$ cat config.mk
export PLATFORM = ihp-sg13g2
export DESIGN_NAME = display_scan
export DESIGN_NICKNAME = d
export VERILOG_FILES = /design/src/rtl/display_pkg.sv /design/src/rtl/scan_prescaler.sv /design/src/rtl/display_scan.sv
export SDC_FILE = /design/constraint.sdc
export NUM_CORES = 1
export LEC_CHECK = 0
export BUFFER_PORTS_ARGS = -buffer_cell sg13g2_buf_2
export CORE_AREA = 17 17 127 130
export DETAILED_ROUTE_END_ITERATION = 7
export DIE_AREA = 0 0 144 147
export PLACE_DENSITY = 0.68
export SETUP_SLACK_MARGIN = 0.15
export SLEW_MARGIN = 5
export SYNTH_ARGS = -nofsm -noshare
export SYNTH_HDL_FRONTEND = slang
export SYNTH_SLANG_ARGS = --single-unit
$ cat constraint.sdc
create_clock -name clk -period 2.75 [get_ports clk]
set_input_delay 0.1375 -clock clk [delete_from_list [all_inputs] [get_ports clk]]
set_output_delay 0.1375 -clock clk [all_outputs]
set_load 0.01 [all_outputs]
$ cat src/rtl/display_pkg.sv
// Shared display helpers: digit-select polarity, counter widths and
// nibble slicing for multi-digit values feeding seven_seg decoders.
package display_pkg;

   localparam logic [7:0] SEL_IDLE_HIGH = 8'h00;
   localparam logic [7:0] SEL_IDLE_LOW  = 8'hFF;

   function automatic int cnt_w(input int n);
      return (n < 2) ? 1 : $clog2(n);
   endfunction

   function automatic logic [3:0] nibble(input logic [31:0] v,
                                         input int i);
      return v[4*i +: 4];
   endfunction

endpackage

$ cat src/rtl/scan_prescaler.sv
// Slot prescaler and digit index counter with next-state outputs so
// the scanner's output flops line up with the counter state.
module scan_prescaler
   import display_pkg::*;
#(
   parameter int DIGITS   = 4,
   parameter int PRESCALE = 1000,
   localparam int PW = cnt_w(PRESCALE),
   localparam int IW = cnt_w(DIGITS)
) (
   input  logic          clk,
   input  logic          rst_n,
   output logic [PW-1:0] pcnt_nxt,
   output logic [IW-1:0] idx_nxt,
   output logic          boundary
);

   logic [PW-1:0] pcnt;
   logic [IW-1:0] idx;
   logic          wrap;

   always_comb begin
      wrap     = (pcnt == PW'(PRESCALE - 1));
      boundary = wrap && (idx == IW'(DIGITS - 1));
      pcnt_nxt = wrap ? '0 : pcnt + PW'(1);
      if (boundary)
         idx_nxt = '0;
      else if (wrap)
         idx_nxt = idx + IW'(1);
      else
         idx_nxt = idx;
   end

   always_ff @(posedge clk or negedge rst_n) begin
      if (!rst_n) begin
         pcnt <= '0;
         idx  <= '0;
      end else begin
         pcnt <= pcnt_nxt;
         idx  <= idx_nxt;
      end
   end

endmodule

$ cat src/rtl/display_scan.sv
// Time-multiplexed digit scanner with dead time, leading-zero blanking
// and frame-boundary value updates, upstream of seven_seg.
module display_scan
   import display_pkg::*;
#(
   parameter int DIGITS           = 4,
   parameter int PRESCALE         = 1000,
   parameter int DEAD             = 2,
   parameter int ANODE_ACTIVE_LOW = 0,
   parameter int BLANK_LZ         = 1
) (
   input  logic                  clk,
   input  logic                  rst_n,
   input  logic                  load,
   input  logic [4*DIGITS-1:0]   value,
   input  logic [DIGITS-1:0]     dp_in,
   output logic [3:0]            bcd,
   output logic                  dp,
   output logic [DIGITS-1:0]     digit_en,
   output logic                  frame_start
);

   localparam int PW = cnt_w(PRESCALE);
   localparam int IW = cnt_w(DIGITS);
   localparam logic [DIGITS-1:0] IDLE = (ANODE_ACTIVE_LOW != 0) ?
      SEL_IDLE_LOW[DIGITS-1:0] : SEL_IDLE_HIGH[DIGITS-1:0];

   logic [PW-1:0]       pcnt_nxt;
   logic [IW-1:0]       idx_nxt;
   logic                boundary;
   logic [4*DIGITS-1:0] act, act_n, pend;
   logic [DIGITS-1:0]   act_dp, act_dp_n, pend_dp;
   logic                pend_valid;
   logic [DIGITS-1:0]   blank, sel;
   logic                any;

   scan_prescaler #(
      .DIGITS   (DIGITS),
      .PRESCALE (PRESCALE)
   ) u_pre (
      .clk      (clk),
      .rst_n    (rst_n),
      .pcnt_nxt (pcnt_nxt),
      .idx_nxt  (idx_nxt),
      .boundary (boundary)
   );

   // A load on the boundary edge bypasses pending straight into active.
   always_comb begin
      act_n    = act;
      act_dp_n = act_dp;
      if (boundary) begin
         if (load) begin
            act_n    = value;
            act_dp_n = dp_in;
         end else if (pend_valid) begin
            act_n    = pend;
            act_dp_n = pend_dp;
         end
      end
   end

   always_comb begin
      any   = 1'b0;
      blank = '0;
      for (int i = DIGITS - 1; i >= 0; i--) begin
         any = any || act_dp_n[i] ||
               (nibble(32'(act_n), i) != 4'd0);
         blank[i] = (BLANK_LZ != 0) && (i != 0) && !any;
      end
   end

   always_comb begin
      sel = '0;
      if (((DEAD == 0) || (pcnt_nxt >= PW'(DEAD))) && !blank[idx_nxt])
         sel[idx_nxt] = 1'b1;
   end

   always_ff @(posedge clk or negedge rst_n) begin
      if (!rst_n) begin
         act         <= '0;
         act_dp      <= '0;
         pend        <= '0;
         pend_dp     <= '0;
         pend_valid  <= 1'b0;
         bcd         <= 4'd0;
         dp          <= 1'b0;
         digit_en    <= IDLE;
         frame_start <= 1'b0;
      end else begin
         act    <= act_n;
         act_dp <= act_dp_n;
         if (load) begin
            pend    <= value;
            pend_dp <= dp_in;
         end
         if (boundary)
            pend_valid <= 1'b0;
         else if (load)
            pend_valid <= 1'b1;
         bcd         <= nibble(32'(act_n), int'(idx_nxt));
         dp          <= act_dp_n[idx_nxt];
         digit_en    <= sel ^ IDLE;
         frame_start <= boundary;
      end
   end

endmodule

==> results.md, run 1 <==
Clock tree:
- In this run the clock root is driven by a sg13g2_buf_4.
- The clock slew at the register clock pins of the worst setup and hold paths is around 0.03 ns.
- The maximum level of the CTS H-tree is 4.
- TritonCTS built the clock tree.
- The number of post-CTS setup repair buffers is 0.
- For this design, the sink count on the clock tree is 63.
- Counting along the longest clock path gives a buffer depth of 2.
- TritonCTS created 17 clock buffers.
- Clock latency on the worst-skew pair, taken at its later pin, is around 0.33 ns.

STA:
- The least setup slack across all paths after layout is 1.06 ns.
- Setup violations remaining at the end of the flow were counted as 0.
- The setup TNS is 0 ns.
- The worst clock skew on the final layout is 0.00346 ns.
- At the pin with the least slew margin, the transition time is 0.330 ns.
- The number of max-fanout violations in the final report is 1.
- Static timing analysis puts the maximum clock frequency at 591 MHz.
- The share of the clock period used by the worst path after layout is 61.6%.
- The final period demand of the worst path is 1.69 ns.
- The hold violation total from the final report came to 0.
- The number of pins with negative max-slew slack in the final report is 0.
- Setup repair after global routing left no endpoint under its margin.
- The worst slew margin relative to its limit is 86.8%.

Critical path:
- The slowest stage cell on the critical path is sg13g2_nor4_2.
- Following the worst setup path forward leads to its endpoint at digit_en[3].
- In this run the critical register-to-register path is captured at digit_en[3].
- The critical path's largest stage delay is roughly 0.33 ns.
- The highest net fanout along the worst path is 7.
- The critical path launch point is u_pre.pcnt[5].
- The launch point of the worst reg-to-reg path is u_pre.pcnt[5].
- For flop-to-flop paths, the worst setup slack is 1.06 ns.
- The worst setup path is launched from a flip-flop.
- Measured in cells, the most critical reg-to-reg path has a length of 7.
- Walking the worst path, the cells encountered are nand4_1, nor4_2, nand2_2, buf_1, buf_1, nor3_1, nor4_1.
- The data required time of the worst path is roughly 2.9 ns.
- STA puts the critical path data arrival time at around 1.9 ns.
- STA classifies the critical path endpoint as a flip-flop.
- The kind of critical path is flip-flop to flip-flop.
- The most frequent cell on the critical path is sg13g2_buf_1.

Power and ir drop:
- The switching part of the total is 14.0%.
- The internal power of the cells totals roughly 1.7 mW.
- The combinational power share is 3.2%.
- Across the VDD grid, the largest voltage drop is 3.02 mV.
- In this run the static leakage power is 401 nW.
- The net switching power is 0.281 mW.
- In this run the power density over the cells is 325 nW/um^2.
- The part of the total power dissipated in the clock network is 34.1%.
- The part of the power in registers is 62.7%.

Floorplan:
- The die span in x is about 140 um.
- The core box area is 12000 um^2.
- The initial utilization of the core area, before any placement, comes to 44.4%.
- The number of core rows is 29.
- The die covers 21200 um^2.
- The tap cell instance count is 0.
- 33 I/O pins were placed.
- The floorplan die height is 147 um.

Final layout:
- The commonest non-fill, non-tap cell in the layout is sg13g2_dfrbpq_1.
- 0 antenna diodes ended up in the layout.
- The ratio of cells with drive above 1 in the final layout is 18.9%.
- At the end of the flow, the number of nets in the layout was 326.
- The synthesis-to-layout area growth is 15.9%.
- Leaving out fill and tap cells, the most frequent cells in the layout are 63 x sg13g2_dfrbpq_1, 42 x sg13g2_mux2_1, 32 x sg13g2_buf_2.

Drt:
- The detailed-router iteration count before antenna repair is 4.
- For this block, the via count after detailed routing is approximately 1900.
- Once detail routing completed, the nets flagged for antenna violations numbered 0.
- Wires add up to 8.10 mm.
- Dividing the detail-routed wire length by the instance count gives 26.8 um.
- Dividing the detail-routed via count by the number of cells gives slightly above 6.
- The detailed router finished its first iteration with 84 violations.
- The residual DRC count is 0.

Synthesis:
- The number of nets produced by synthesis is 257.
- After synthesis, the mean cell area works out to around 23 um^2.
- The share of synthesized area in the top cell type comes to 57.9%.
- The cell type contributing the most total cell area after synthesis is sg13g2_dfrbpq_1.
- After synthesis the netlist holds a flip-flop and latch count of 63.
- The mapped cell area is 5330 um^2.
- The yosys synthesis warning count is 1.
- By area the synthesized netlist is led by sg13g2_dfrbpq_1 58%, sg13g2_mux2_1 14%, sg13g2_mux4_1 5.0%.
- In the synthesized netlist, the number of instances is 234.
- In this run, distinct cell masters in the synthesized netlist total 34.
- The fraction of the yosys area taken by sequential cells is approximately 58%.

Placed design:
- At the placement stage, the worst setup path has a slack of 1.07 ns.
- Detailed placement finished with a half-perimeter wire length of 6.10 mm.
- The final weighted congestion in routability-driven placement is 0.484.
- Buffers placed on the I/O ports in this run total 32.

Worst hold path:
- The worst hold path startpoint is value[1].
- The class of the worst hold path is input port to flip-flop.

Global route:
- Entering global routing, the biggest net connects 17 pins.
- The wire length of the first global-routing pass is 13.0 mm.
- The initial antenna violation count was 0.
- Global routing used 5.67% of the available tracks across all layers.
- The number of global-route vias before repair is 2008.
- The total congestion overflow is 0.

Run status:
- The run finished, with violations left.
- The final reports fail on fanout limit.

Job:
- Across the run, the number of max-cap violations was 0.
-- through the flow --
stage               util [%]  cell area (um^2)  power, mW  hold slack [ns]  cells
finish                  51.5              6180       2.01           0.0306    302
floorplan                  -              5330       1.29            0.235    234
global route            51.5              6180       2.08          0.00185    302
global placement        47.0              5630       1.33            0.292    275
detailed placement      47.0              5630       1.33            0.297    275
CTS                     50.3              6030       2.02          0.00175    293
-- routing by layer --
metal / up-vias / routed length [um] / GRT usage [%]
Metal5: - / 0 / 0
Metal3: 8 / 3740 / 9.26
Metal4: 0 / 27 / 0
Metal2: 833 / 4330 / 14.0
Metal1: 1039 / - / -
-- area by class of cell --
| class | instances | area [um^2] |
|---|---|---|
| sequential | 63 | 3090 |
| inverter | 7 | 39.9 |
| clock inverter | 1 | 5.44 |
| timing repair buffer | 61 | 582 |
| fill | 665 | 5820 |
| multi-input combinational | 153 | 2070 |
| clock buffer | 17 | 392 |
-- critical path, delay by kind of cell, from the launching register on --
| kind | cells | cell delay (ns) |
|---|---|---|
| flip-flops | 1 | 0.25 |
| buffers and inverters | 2 | 0.34 |
| AND/OR/NAND/NOR | 5 | 0.96 |
-- repair_timing --
item / in CTS / in global routing
resized for setup: 0 / 0
hold endpoints to repair: 0 / 9
hold buffers: 0 / 9
-- cell usage after synthesis --
| cell | number |
|---|---|
| sg13g2_nor3_1 | 7 |
| sg13g2_or4_1 | 1 |
| sg13g2_buf_1 | 6 |
| sg13g2_nand3b_1 | 2 |
| sg13g2_dfrbpq_1 | 63 |
| sg13g2_and2_1 | 2 |
| sg13g2_and2_2 | 1 |
| sg13g2_mux4_1 | 7 |
| sg13g2_nor2_1 | 15 |
| sg13g2_a22oi_1 | 3 |
| sg13g2_inv_1 | 6 |
| sg13g2_nor3_2 | 1 |
| sg13g2_buf_8 | 2 |
| sg13g2_nand2_1 | 11 |
| sg13g2_nor4_2 | 1 |
| sg13g2_buf_4 | 3 |
| sg13g2_or2_1 | 3 |
| sg13g2_mux2_2 | 1 |
| sg13g2_or4_2 | 1 |
| sg13g2_or3_2 | 1 |
| sg13g2_o21ai_1 | 7 |
| sg13g2_nand2_2 | 1 |
| sg13g2_nand2b_1 | 5 |
| sg13g2_xnor2_1 | 5 |
| sg13g2_nor2b_1 | 2 |
| sg13g2_xor2_1 | 3 |
| sg13g2_inv_2 | 1 |
| sg13g2_nor4_1 | 8 |
| sg13g2_nand4_1 | 4 |
| sg13g2_nand3_1 | 4 |
| sg13g2_and3_1 | 3 |
| sg13g2_a21oi_1 | 11 |
| sg13g2_and4_1 | 1 |
| sg13g2_mux2_1 | 42 |
-- state kept, by name (all words and copies together), names as in the netlist, 2 cells and up --
register	flops
act	16
pend	16
u_pre.pcnt	10
act_dp	4
bcd	4
digit_en	4
pend_dp	4
u_pre.idx	2
-- logic make-up after synthesis --
family / after synthesis / synth area share, %
buffers and inverters: 18 / 3.27
AND/OR/NAND/NOR: 74 / 13.3
multiplexers: 50 / 19.7
flip-flops: 63 / 57.9
XOR/XNOR: 8 / 2.18
AO/OA/AOI/OAI: 21 / 3.67
-- power by group through the flow --
stage          Sequential, mW  Clock, mW  Combinational, mW
2_1_floorplan            1.27          0             0.0270
3_5_place_dp             1.27          0             0.0581
3_3_place_gp             1.27          0             0.0587
6_report                 1.26      0.684             0.0650
5_1_grt                  1.26      0.750             0.0726
4_1_cts                  1.26      0.701             0.0593
-- worst min-delay path by stage --
stage	endpoint	slack, ns	depth (start not counted)
after floorplan	act[0]	0.23	0
after global placement	act[2]	0.29	2
after detailed placement	u_pre.pcnt[1]	0.30	1
final	pend[1]	0.03	2
after CTS	pend[9]	0.002	2
after global routing	pend[15]	0.002	2
Power figures use the tool's default switching activity.
==> run 2, diff against run 1 <==
--- a/config.mk
+++ b/config.mk
@@ -9,7 +9,7 @@
 export CORE_AREA = 17 17 127 130
 export DETAILED_ROUTE_END_ITERATION = 7
 export DIE_AREA = 0 0 144 147
-export PLACE_DENSITY = 0.68
+export PLACE_DENSITY = 0.7
 export SETUP_SLACK_MARGIN = 0.15
 export SLEW_MARGIN = 5
 export SYNTH_ARGS = -nofsm -noshare
==> constraint.sdc (replaced) <==
create_clock -name clk -period 1.5 [get_ports clk]
set_input_delay 0.075 -clock clk [delete_from_list [all_inputs] [get_ports clk]]
set_output_delay 0.075 -clock clk [all_outputs]
set_load 0.01 [all_outputs]
==> results.md, run 2 (synthesized netlist as in run 1, its figures left out) <==
Run status:
- Result of the run: complete, but fails checks (unchanged).
- Violated checks: fanout limit (unchanged).

Drt:
- The iteration-0 DRC count of the detailed router was 138 (was 84).
- The routed length per placed instance is 26.1 um (was 26.8 um).
- The count of vias placed by the detailed router is 2023 (was 1880).
- The detailed-router iteration count before antenna repair is 4 (unchanged).
- The residual DRC count is 0 (unchanged).
- The Metal3 wirelength from detailed routing is 3.99 mm (was 3.74 mm).
- The post-route antenna net violation count came to 0 (unchanged).
- The detailed-routing wirelength on Metal2 is 4.28 mm (was 4.33 mm).
- The total wire length after detailed routing came to 8.38 mm (was 8.10 mm).
- The routed via count divided by cell count is 6.30 (was 6.23).
- The routed length on Metal4 is 114 um (was 27 um).

Worst hold path:
- The class of the worst hold path was input port to flip-flop (unchanged).

STA:
- The hold violation total from the final report is 0 (unchanged).
- The timing-limited maximum frequency is 791 MHz (was 591 MHz).
- The share of the clock period used by the worst path after layout was 84.2% (was 61.6%).
- The number of pins with negative max-slew slack in the final report is 0 (unchanged).
- The slew at the pin closest to its max-slew limit is 0.273 ns (was 0.330 ns).
- The setup TNS is 0 ns (unchanged).
- The final period demand of the worst path is 1.26 ns (was 1.69 ns).
- The number of max-fanout violations in the final report is 1 (unchanged).
- RSZ-0062 raised after global routing: yes (was no).
- The worst clock skew on the final layout is 0.00611 ns (was 0.00346 ns).
- The worst slew margin relative to its limit was 89.1% (was 86.8%).
- The least setup slack across all paths after layout is 0.236 ns (was 1.06 ns).
- The final setup violation count is 0 (unchanged).

Clock tree:
- The deepest clock path buffer count is 2 (unchanged).
- The TritonCTS clock tree is done (unchanged).
- The clock slew at the register clock pins of the worst setup and hold paths is 0.03 ns (about the same).
- The maximum level of the CTS H-tree is 4 (unchanged).
- The root cell of the clock tree is sg13g2_buf_4 (unchanged).
- The clock sink count is 63 (unchanged).
- The latest clock arrival within the worst-skew pair is 0.33 ns (about the same).
- The total clock buffers created by CTS is 17 (unchanged).

Global route:
- The total routing usage reported by global routing is 5.93% (was 5.67%).
- The largest net degree at the start of global routing was 17 (unchanged).
- The wire length of the first global-routing pass is 13.8 mm (was 13.0 mm).
- The total congestion overflow was 0 (unchanged).
- The number of global-route vias before repair is 2216 (was 2008).
- The initial antenna violation count was 0 (unchanged).

Placed design:
- The number of buffer cells added on primary ports is 32 (unchanged).
- The instance area at placement is 5680 um^2 (was 5630 um^2).
- The pre-CTS setup slack is 0.146 ns (was 1.07 ns).
- The final weighted congestion in routability-driven placement came to 0.484 (about the same).
- The HPWL reported at the end of detailed placement is 6.30 mm (was 6.10 mm).

Floorplan:
- The floorplan die height was 147 um (unchanged).
- The top-level port count is 33 (unchanged).
- The area of the die is 21200 um^2 (unchanged).
- The core box area is 12000 um^2 (unchanged).
- The number of core rows came to 29 (unchanged).
- The tap cell instance count is 0 (unchanged).
- The die span in x was 144 um (unchanged).
- The starting utilization of the core area is 44.4% (unchanged).

Final layout:
- The commonest non-fill, non-tap cell in the layout is sg13g2_dfrbpq_1 (unchanged).
- The total area of sequential cells was 3090 um^2 (unchanged).
- Biggest regs: act x16, pend x16, u_pre.pcnt x10 (unchanged).
- The fill cell instance count of the final layout is 613 (was 665).
- The count of nets after finishing is 345 (was 326).
- The final instance area is 6440 um^2 (was 6180 um^2).
- The synthesis-to-layout area growth is 20.8% (was 15.9%).
- The area taken by multi-input logic gates is 2070 um^2 (unchanged).
- Most used cells in the layout excluding fill and tap cells: 63 x sg13g2_dfrbpq_1, 42 x sg13g2_mux2_1, 38 x sg13g2_buf_2 (was 63 x sg13g2_dfrbpq_1, 42 x sg13g2_mux2_1, 32 x sg13g2_buf_2).
- The ratio of cells with drive above 1 in the final layout is 19.9% (was 18.9%).
- The number of antenna repair diodes was 0 (unchanged).

Power and ir drop:
- The worst ir drop on vdd is 7.54 mV (was 3.02 mV).
- The power density of the placed cells was 574 nW/um^2 (was 325 nW/um^2).
- The total power draw came to 3.70 mW (was 2.01 mW).
- The static power due to leakage is 397 nW (was 401 nW).

Critical path:
- The highest net fanout along the worst path is 8 (was 7).
- The kind of end point of the critical path was a flip-flop (unchanged).
- The kind of critical path is flip-flop to flip-flop (unchanged).
- Crit path cell chain: nand4_1, nor4_2, buf_4, nand2_2, buf_2, mux2_1 (was nand4_1, nor4_2, nand2_2, buf_1, buf_1, nor3_1, nor4_1).
- The data required time of the worst path is 1.72 ns (was 2.94 ns).
- The critical path's largest stage delay is 0.24 ns (was 0.33 ns).
- The kind of start point of the critical path is a flip-flop (unchanged).
- The arrival time at the worst endpoint was 1.48 ns (was 1.89 ns).
- The slowest stage cell on the critical path is sg13g2_dfrbpq_1 (was sg13g2_nor4_2).

Job:
- The max-capacitance violation count is 0 (unchanged).
-- run 2: worst max-delay path, delay by kind of cell (launching register included) --
| family | cells | cell delay [ns] |
|---|---|---|
| mux | 1 | 0.15 |
| buf+inv | 2 | 0.33 |
| flops | 1 | 0.24 |
| simple gates | 3 | 0.44 |
-- run 2: stage by stage --
step	std cells	util, %	hold WS, ns
after floorplan	234	-	0.172
after global placement	281	47.4	0.284
after detailed placement	281	47.4	0.284
after CTS	320	53.6	0.0786
after global routing	321	53.7	0.0861
final	321	53.7	0.0802
-- run 2: repair_timing --
item,in CTS,in global routing
endpoints found under the hold margin,23,0
setup endpoints to repair,1,25
resized for setup,1,4
hold buffers,21,0
setup buffers,0,1
pin swaps,0,1
-- run 2: worst paths after layout --
kind / start / to / slack, ns / depth (start not counted)
worst max-delay path: u_pre.pcnt[6] / act[10] / 0.24 / 6
worst min-delay path: load / pend[1] / 0.08 / 2
worst max register to register: u_pre.pcnt[6] / act[10] / 0.24 / 6
worst min register to register: u_pre.pcnt[2] / u_pre.pcnt[2] / 0.31 / 1
max in group asynchronous: rst_n / act[10] / 0.71 / 4
min in group asynchronous: rst_n / pend[9] / 0.34 / 2
-- run 2: metal layers --
| metal | share of wire, % | track usage, % | vias up |
|---|---|---|---|
| Metal1 | - | - | 1073 |
| Metal4 | 1.4 | 0 | 0 |
| Metal5 | 0 | 0 | - |
| Metal3 | 48 | 9.67 | 28 |
| Metal2 | 51 | 14.7 | 922 |
-- run 2: power by group --
| group | switching [mW] | internal (mW) | total [mW] |
|---|---|---|---|
| Clock | 0.447 | 0.804 | 1.25 |
| Combinational | 0.0592 | 0.0813 | 0.141 |
| Sequential | 0.00886 | 2.30 | 2.30 |
-- run 2: final cells by class --
| class | instances | share of cell area (%) |
|---|---|---|
| clock inverters | 1 | 0.0845 |
| repair buffers | 80 | 13.2 |
| multi-input cells | 153 | 32.2 |
| clock buffers | 17 | 6.08 |
| flip-flops and latches | 63 | 47.9 |
| inverters | 7 | 0.620 |
==> run 3, diff against run 2 <==
--- a/config.mk
+++ b/config.mk
@@ -5,10 +5,11 @@
 export SDC_FILE = /design/constraint.sdc
 export NUM_CORES = 1
 export LEC_CHECK = 0
+export ABC_AREA = 1
 export BUFFER_PORTS_ARGS = -buffer_cell sg13g2_buf_2
-export CORE_AREA = 17 17 127 130
+export CORE_AREA = 17 17 124 127
 export DETAILED_ROUTE_END_ITERATION = 7
-export DIE_AREA = 0 0 144 147
+export DIE_AREA = 0 0 141 144
 export PLACE_DENSITY = 0.7
 export SETUP_SLACK_MARGIN = 0.15
 export SLEW_MARGIN = 5
==> constraint.sdc (replaced) <==
create_clock -name clk -period 1.05 [get_ports clk]
set_input_delay 0.0525 -clock clk [delete_from_list [all_inputs] [get_ports clk]]
set_output_delay 0.0525 -clock clk [all_outputs]
set_load 0.01 [all_outputs]
==> results.md, run 3 <==
Floorplan:
- The area of the die was 20300 um^2 (was 21200 um^2).
- The starting utilization of the core area is 44.3% (was 44.4%).
- The number of core rows is 28 (was 29).
- The floorplan die height is 144 um (was 147 um).
- The top-level port count is 33 (unchanged).
- The die span in x was 141 um (was 144 um).
- The core box area is 11300 um^2 (was 12000 um^2).
- The tap cell instance count is 0 (unchanged).

Drt:
- The Metal3 wirelength from detailed routing is 4.38 mm (was 3.99 mm).
- The iteration-0 DRC count of the detailed router is 174 (was 138).
- The count of vias placed by the detailed router was 2605 (was 2023).
- The routed length on Metal4 is 355 um (was 114 um).
- The routed length per placed instance is 21.5 um (was 26.1 um).
- The post-route antenna net violation count is 0 (unchanged).
- The detailed-routing wirelength on Metal2 is 5.83 mm (was 4.28 mm).
- The residual DRC count is 0 (unchanged).
- The total wire length after detailed routing is 10.6 mm (was 8.38 mm).
- The routed via count divided by cell count is 5.29 (was 6.30).
- The detailed-router iteration count before antenna repair was 4 (unchanged).

Placed design:
- The placed cell count is 416 (was 281).
- The HPWL reported at the end of detailed placement came to 6.86 mm (was 6.30 mm).
- The number of buffer cells added on primary ports is 32 (unchanged).
- The final weighted congestion in routability-driven placement was 0.483 (was 0.484).
- The pre-CTS setup slack came to -0.403 ns (was 0.146 ns).

Critical path:
- The critical path launch point is u_pre.pcnt[1] (was u_pre.pcnt[6]).
- The number of cells on the worst reg-to-reg path came to 14 (was 6).
- The slowest stage cell on the critical path is sg13g2_dfrbpq_2 (was sg13g2_dfrbpq_1).
- The critical path's largest stage delay was 0.19 ns (was 0.24 ns).
- The kind of critical path is flip-flop to flip-flop (unchanged).
- The kind of start point of the critical path was a flip-flop (unchanged).
- The kind of end point of the critical path is a flip-flop (unchanged).
- The highest net fanout along the worst path is 8 (unchanged).
- The arrival time at the worst endpoint is 1.77 ns (was 1.48 ns).
- The data required time of the worst path came to 1.26 ns (was 1.72 ns).
- The launch point of the worst reg-to-reg path is u_pre.pcnt[1] (was u_pre.pcnt[6]).
- Crit path cell chain: nand2_2, nor2b_2, nand2_2, nor3_2, nand3_1, buf_4, buf_4, nand2_1, o21ai_1, nor2_1, nor2b_2, nand2_2, nor2b_2, nor3_2 (was nand4_1, nor4_2, buf_4, nand2_2, buf_2, mux2_1).

Power and ir drop:
- The power density of the placed cells is 749 nW/um^2 (was 574 nW/um^2).
- The worst ir drop on vdd was 12.6 mV (was 7.54 mV).
- The static power due to leakage is 299 nW (was 397 nW).

Synthesis:
- Synth top cells by count: 64 x sg13g2_nand2_1, 63 x sg13g2_dfrbpq_1, 44 x sg13g2_inv_1 (was 63 x sg13g2_dfrbpq_1, 42 x sg13g2_mux2_1, 15 x sg13g2_nor2_1).
- The most common flop cell mapped by yosys is sg13g2_dfrbpq_1 (unchanged).
- The flip-flop and latch count after synthesis came to 63 (unchanged).
- The yosys synthesis warning count was 1 (unchanged).
- Cell types with the largest area share after synthesis: sg13g2_dfrbpq_1 62%, sg13g2_nand2_1 9.3%, sg13g2_inv_1 4.8% (was sg13g2_dfrbpq_1 58%, sg13g2_mux2_1 14%, sg13g2_mux4_1 5.0%).
- The number of standard cells after synthesis is 296 (was 234).
- The fraction of synthesized cell area taken by the top area cell type is 61.8% (was 57.9%).
- The cell type contributing the most total cell area after synthesis is sg13g2_dfrbpq_1 (unchanged).
- The library cell with the highest instance count after synthesis is sg13g2_nand2_1 (was sg13g2_dfrbpq_1).
- The fraction of the yosys area taken by sequential cells is 61.8% (was 57.9%).
- The count of different cell masters after synthesis is 25 (was 34).
- The mean post-synth cell area is 16.9 um^2 (was 22.8 um^2).
- The mapped cell area is 5000 um^2 (was 5330 um^2).
- The number of nets produced by synthesis was 319 (was 257).

Clock tree:
- The TritonCTS clock tree is done (unchanged).
- The root cell of the clock tree is sg13g2_buf_4 (unchanged).
- The total clock buffers created by CTS is 17 (unchanged).
- The clock sink count is 63 (unchanged).
- The deepest clock path buffer count is 2 (unchanged).
- The latest clock arrival within the worst-skew pair is 0.33 ns (about the same).
- The clock slew at the register clock pins of the worst setup and hold paths is 0.03 ns (about the same).
- The maximum level of the CTS H-tree is 4 (unchanged).

Final layout:
- Biggest regs: act x16, pend x16, u_pre.pcnt x10 (unchanged).
- The commonest non-fill, non-tap cell in the layout was sg13g2_buf_1 (was sg13g2_dfrbpq_1).
- The count of nets after finishing is 504 (was 345).
- The count of non-filler cells in the finished layout was 492 (was 321).
- The ratio of cells with drive above 1 in the final layout is 35.4% (was 19.9%).
- The number of antenna repair diodes is 0 (unchanged).
- The synthesis-to-layout area growth is 48.9% (was 20.8%).
- The fill cell instance count of the final layout is 552 (was 613).
- Most used cells in the layout excluding fill and tap cells: 90 x sg13g2_buf_1, 61 x sg13g2_buf_2, 56 x sg13g2_dfrbpq_1 (was 63 x sg13g2_dfrbpq_1, 42 x sg13g2_mux2_1, 38 x sg13g2_buf_2).
- The area taken by multi-input logic gates is 1840 um^2 (was 2070 um^2).
- The final design utilization is 66.0% (was 53.7%).
- The total area of sequential cells is 3100 um^2 (was 3090 um^2).

STA:
- The hold violation total from the final report was 0 (unchanged).
- The number of pins with negative max-slew slack in the final report is 0 (unchanged).
- RSZ-0062 raised after global routing: yes (unchanged).
- The final period demand of the worst path came to 1.56 ns (was 1.26 ns).
- The least setup slack across all paths after layout came to -0.512 ns (was 0.236 ns).
- The worst clock skew on the final layout came to 0.00309 ns (was 0.00611 ns).
- The slew at the pin closest to its max-slew limit came to 0.225 ns (was 0.273 ns).
- The worst slew margin relative to its limit is 91.0% (was 89.1%).
- The number of max-fanout violations in the final report is 1 (unchanged).
- The timing-limited maximum frequency is 640 MHz (was 791 MHz).
- The share of the clock period used by the worst path after layout is 149% (was 84.2%).
- The final setup violation count was 37 (was 0).

Job:
- The max-capacitance violation count is 0 (unchanged).

Global route:
- The number of global-route vias before repair is 2618 (was 2216).
- The wire length of the first global-routing pass is 16.4 mm (was 13.8 mm).
- The total congestion overflow is 0 (unchanged).
- The initial antenna violation count is 0 (unchanged).
- The largest net degree at the start of global routing is 17 (unchanged).
- The total routing usage reported by global routing is 7.17% (was 5.93%).

Worst hold path:
- The class of the worst hold path is input port to flip-flop (unchanged).
- The worst hold path stage count was 3 (was 2).
- The worst hold path startpoint is load (unchanged).

Run status:
- Violated checks: fanout limit, setup timing (was fanout limit).
- Result of the run: complete, but fails checks (unchanged).
-- run 3: cell types whose count changed in the layout (fill, tap and decap cells not counted), sizes merged, moves of 9 or more --
cell / delta
nor2: +14
nand3: +9
buf: +108
mux2: -37
nand2: +55
inv: +39
-- run 3: layer usage --
layer | part of all wire [%] | track usage [%] | up-vias
Metal1 | - | - | 1365
Metal2 | 55 | 18.5 | 1174
Metal3 | 41 | 10.8 | 66
Metal4 | 3.4 | 0.177 | 0
Metal5 | 0 | 0 | -
-- run 3: worst paths after layout --
kind                          endpoint  slack, ns
setup / recovery           digit_en[0]      -0.51
hold / removal              pend_dp[1]       0.02
setup reg to reg           digit_en[0]      -0.51
hold reg to reg                 act[2]       0.31
max in group asynchronous    act_dp[3]       0.27
min in group asynchronous     pend[12]       0.34
-- run 3: critical path, delay by kind of cell, from the launching register on --
kind	cells	cell delay, ns
buffers and inverters	2	0.21
AO/OA/AOI/OAI	1	0.08
AND/OR/NAND/NOR	11	0.96
flip-flops	1	0.19
-- run 3: cell families (layout without fill, tap and decap cells) --
family | Yosys count | count (layout) | share of synthesized area [%]
AO/OA/AOI/OAI | 35 | 35 | 6.64
multiplexers | 6 | 6 | 2.18
flip-flops | 63 | 63 | 61.8
AND/OR/NAND/NOR | 136 | 136 | 22.2
buffers and inverters | 53 | 249 | 6.39
XOR/XNOR | 3 | 3 | 0.872
-- run 3: layout make-up --
| class | count | share of cell area [%] |
|---|---|---|
| flip-flops and latches | 63 | 41.6 |
| clock inverters | 1 | 0.0732 |
| multi-input cells | 180 | 24.7 |
| repair buffers | 173 | 23.5 |
| inverters | 46 | 3.61 |
| clock buffers | 29 | 6.44 |
-- run 3: through the flow --
step / area (um^2) / hold slack, ns / TNS, ns / power [mW]
after CTS: 7260 / 0.00181 / -5.07 / 5.60
after floorplan: 5080 / 0.150 / -1.63 / 3.42
after global placement: 6190 / 0.250 / -4.60 / 3.55
final: 7440 / 0.0214 / -8.24 / 5.57
after global routing: 7440 / -0.00239 / -11.91 / 5.76
after detailed placement: 6200 / 0.253 / -5.34 / 3.56
-- run 3: report_power, final --
part           switching (mW)  internal [mW]
logic                   0.128          0.159
clock network           0.698           1.28
registers              0.0148           3.30
total                   0.841           4.73
-- run 3: timing repair --
item / in CTS / in global routing
hold buffers: 17 / 1
cloned: 0 / 0
setup buffers: 16 / 12
setup endpoints to repair: 38 / 47
endpoints found under the hold margin: 18 / 1
pin swaps: 13 / 20
resized for setup: 49 / 22
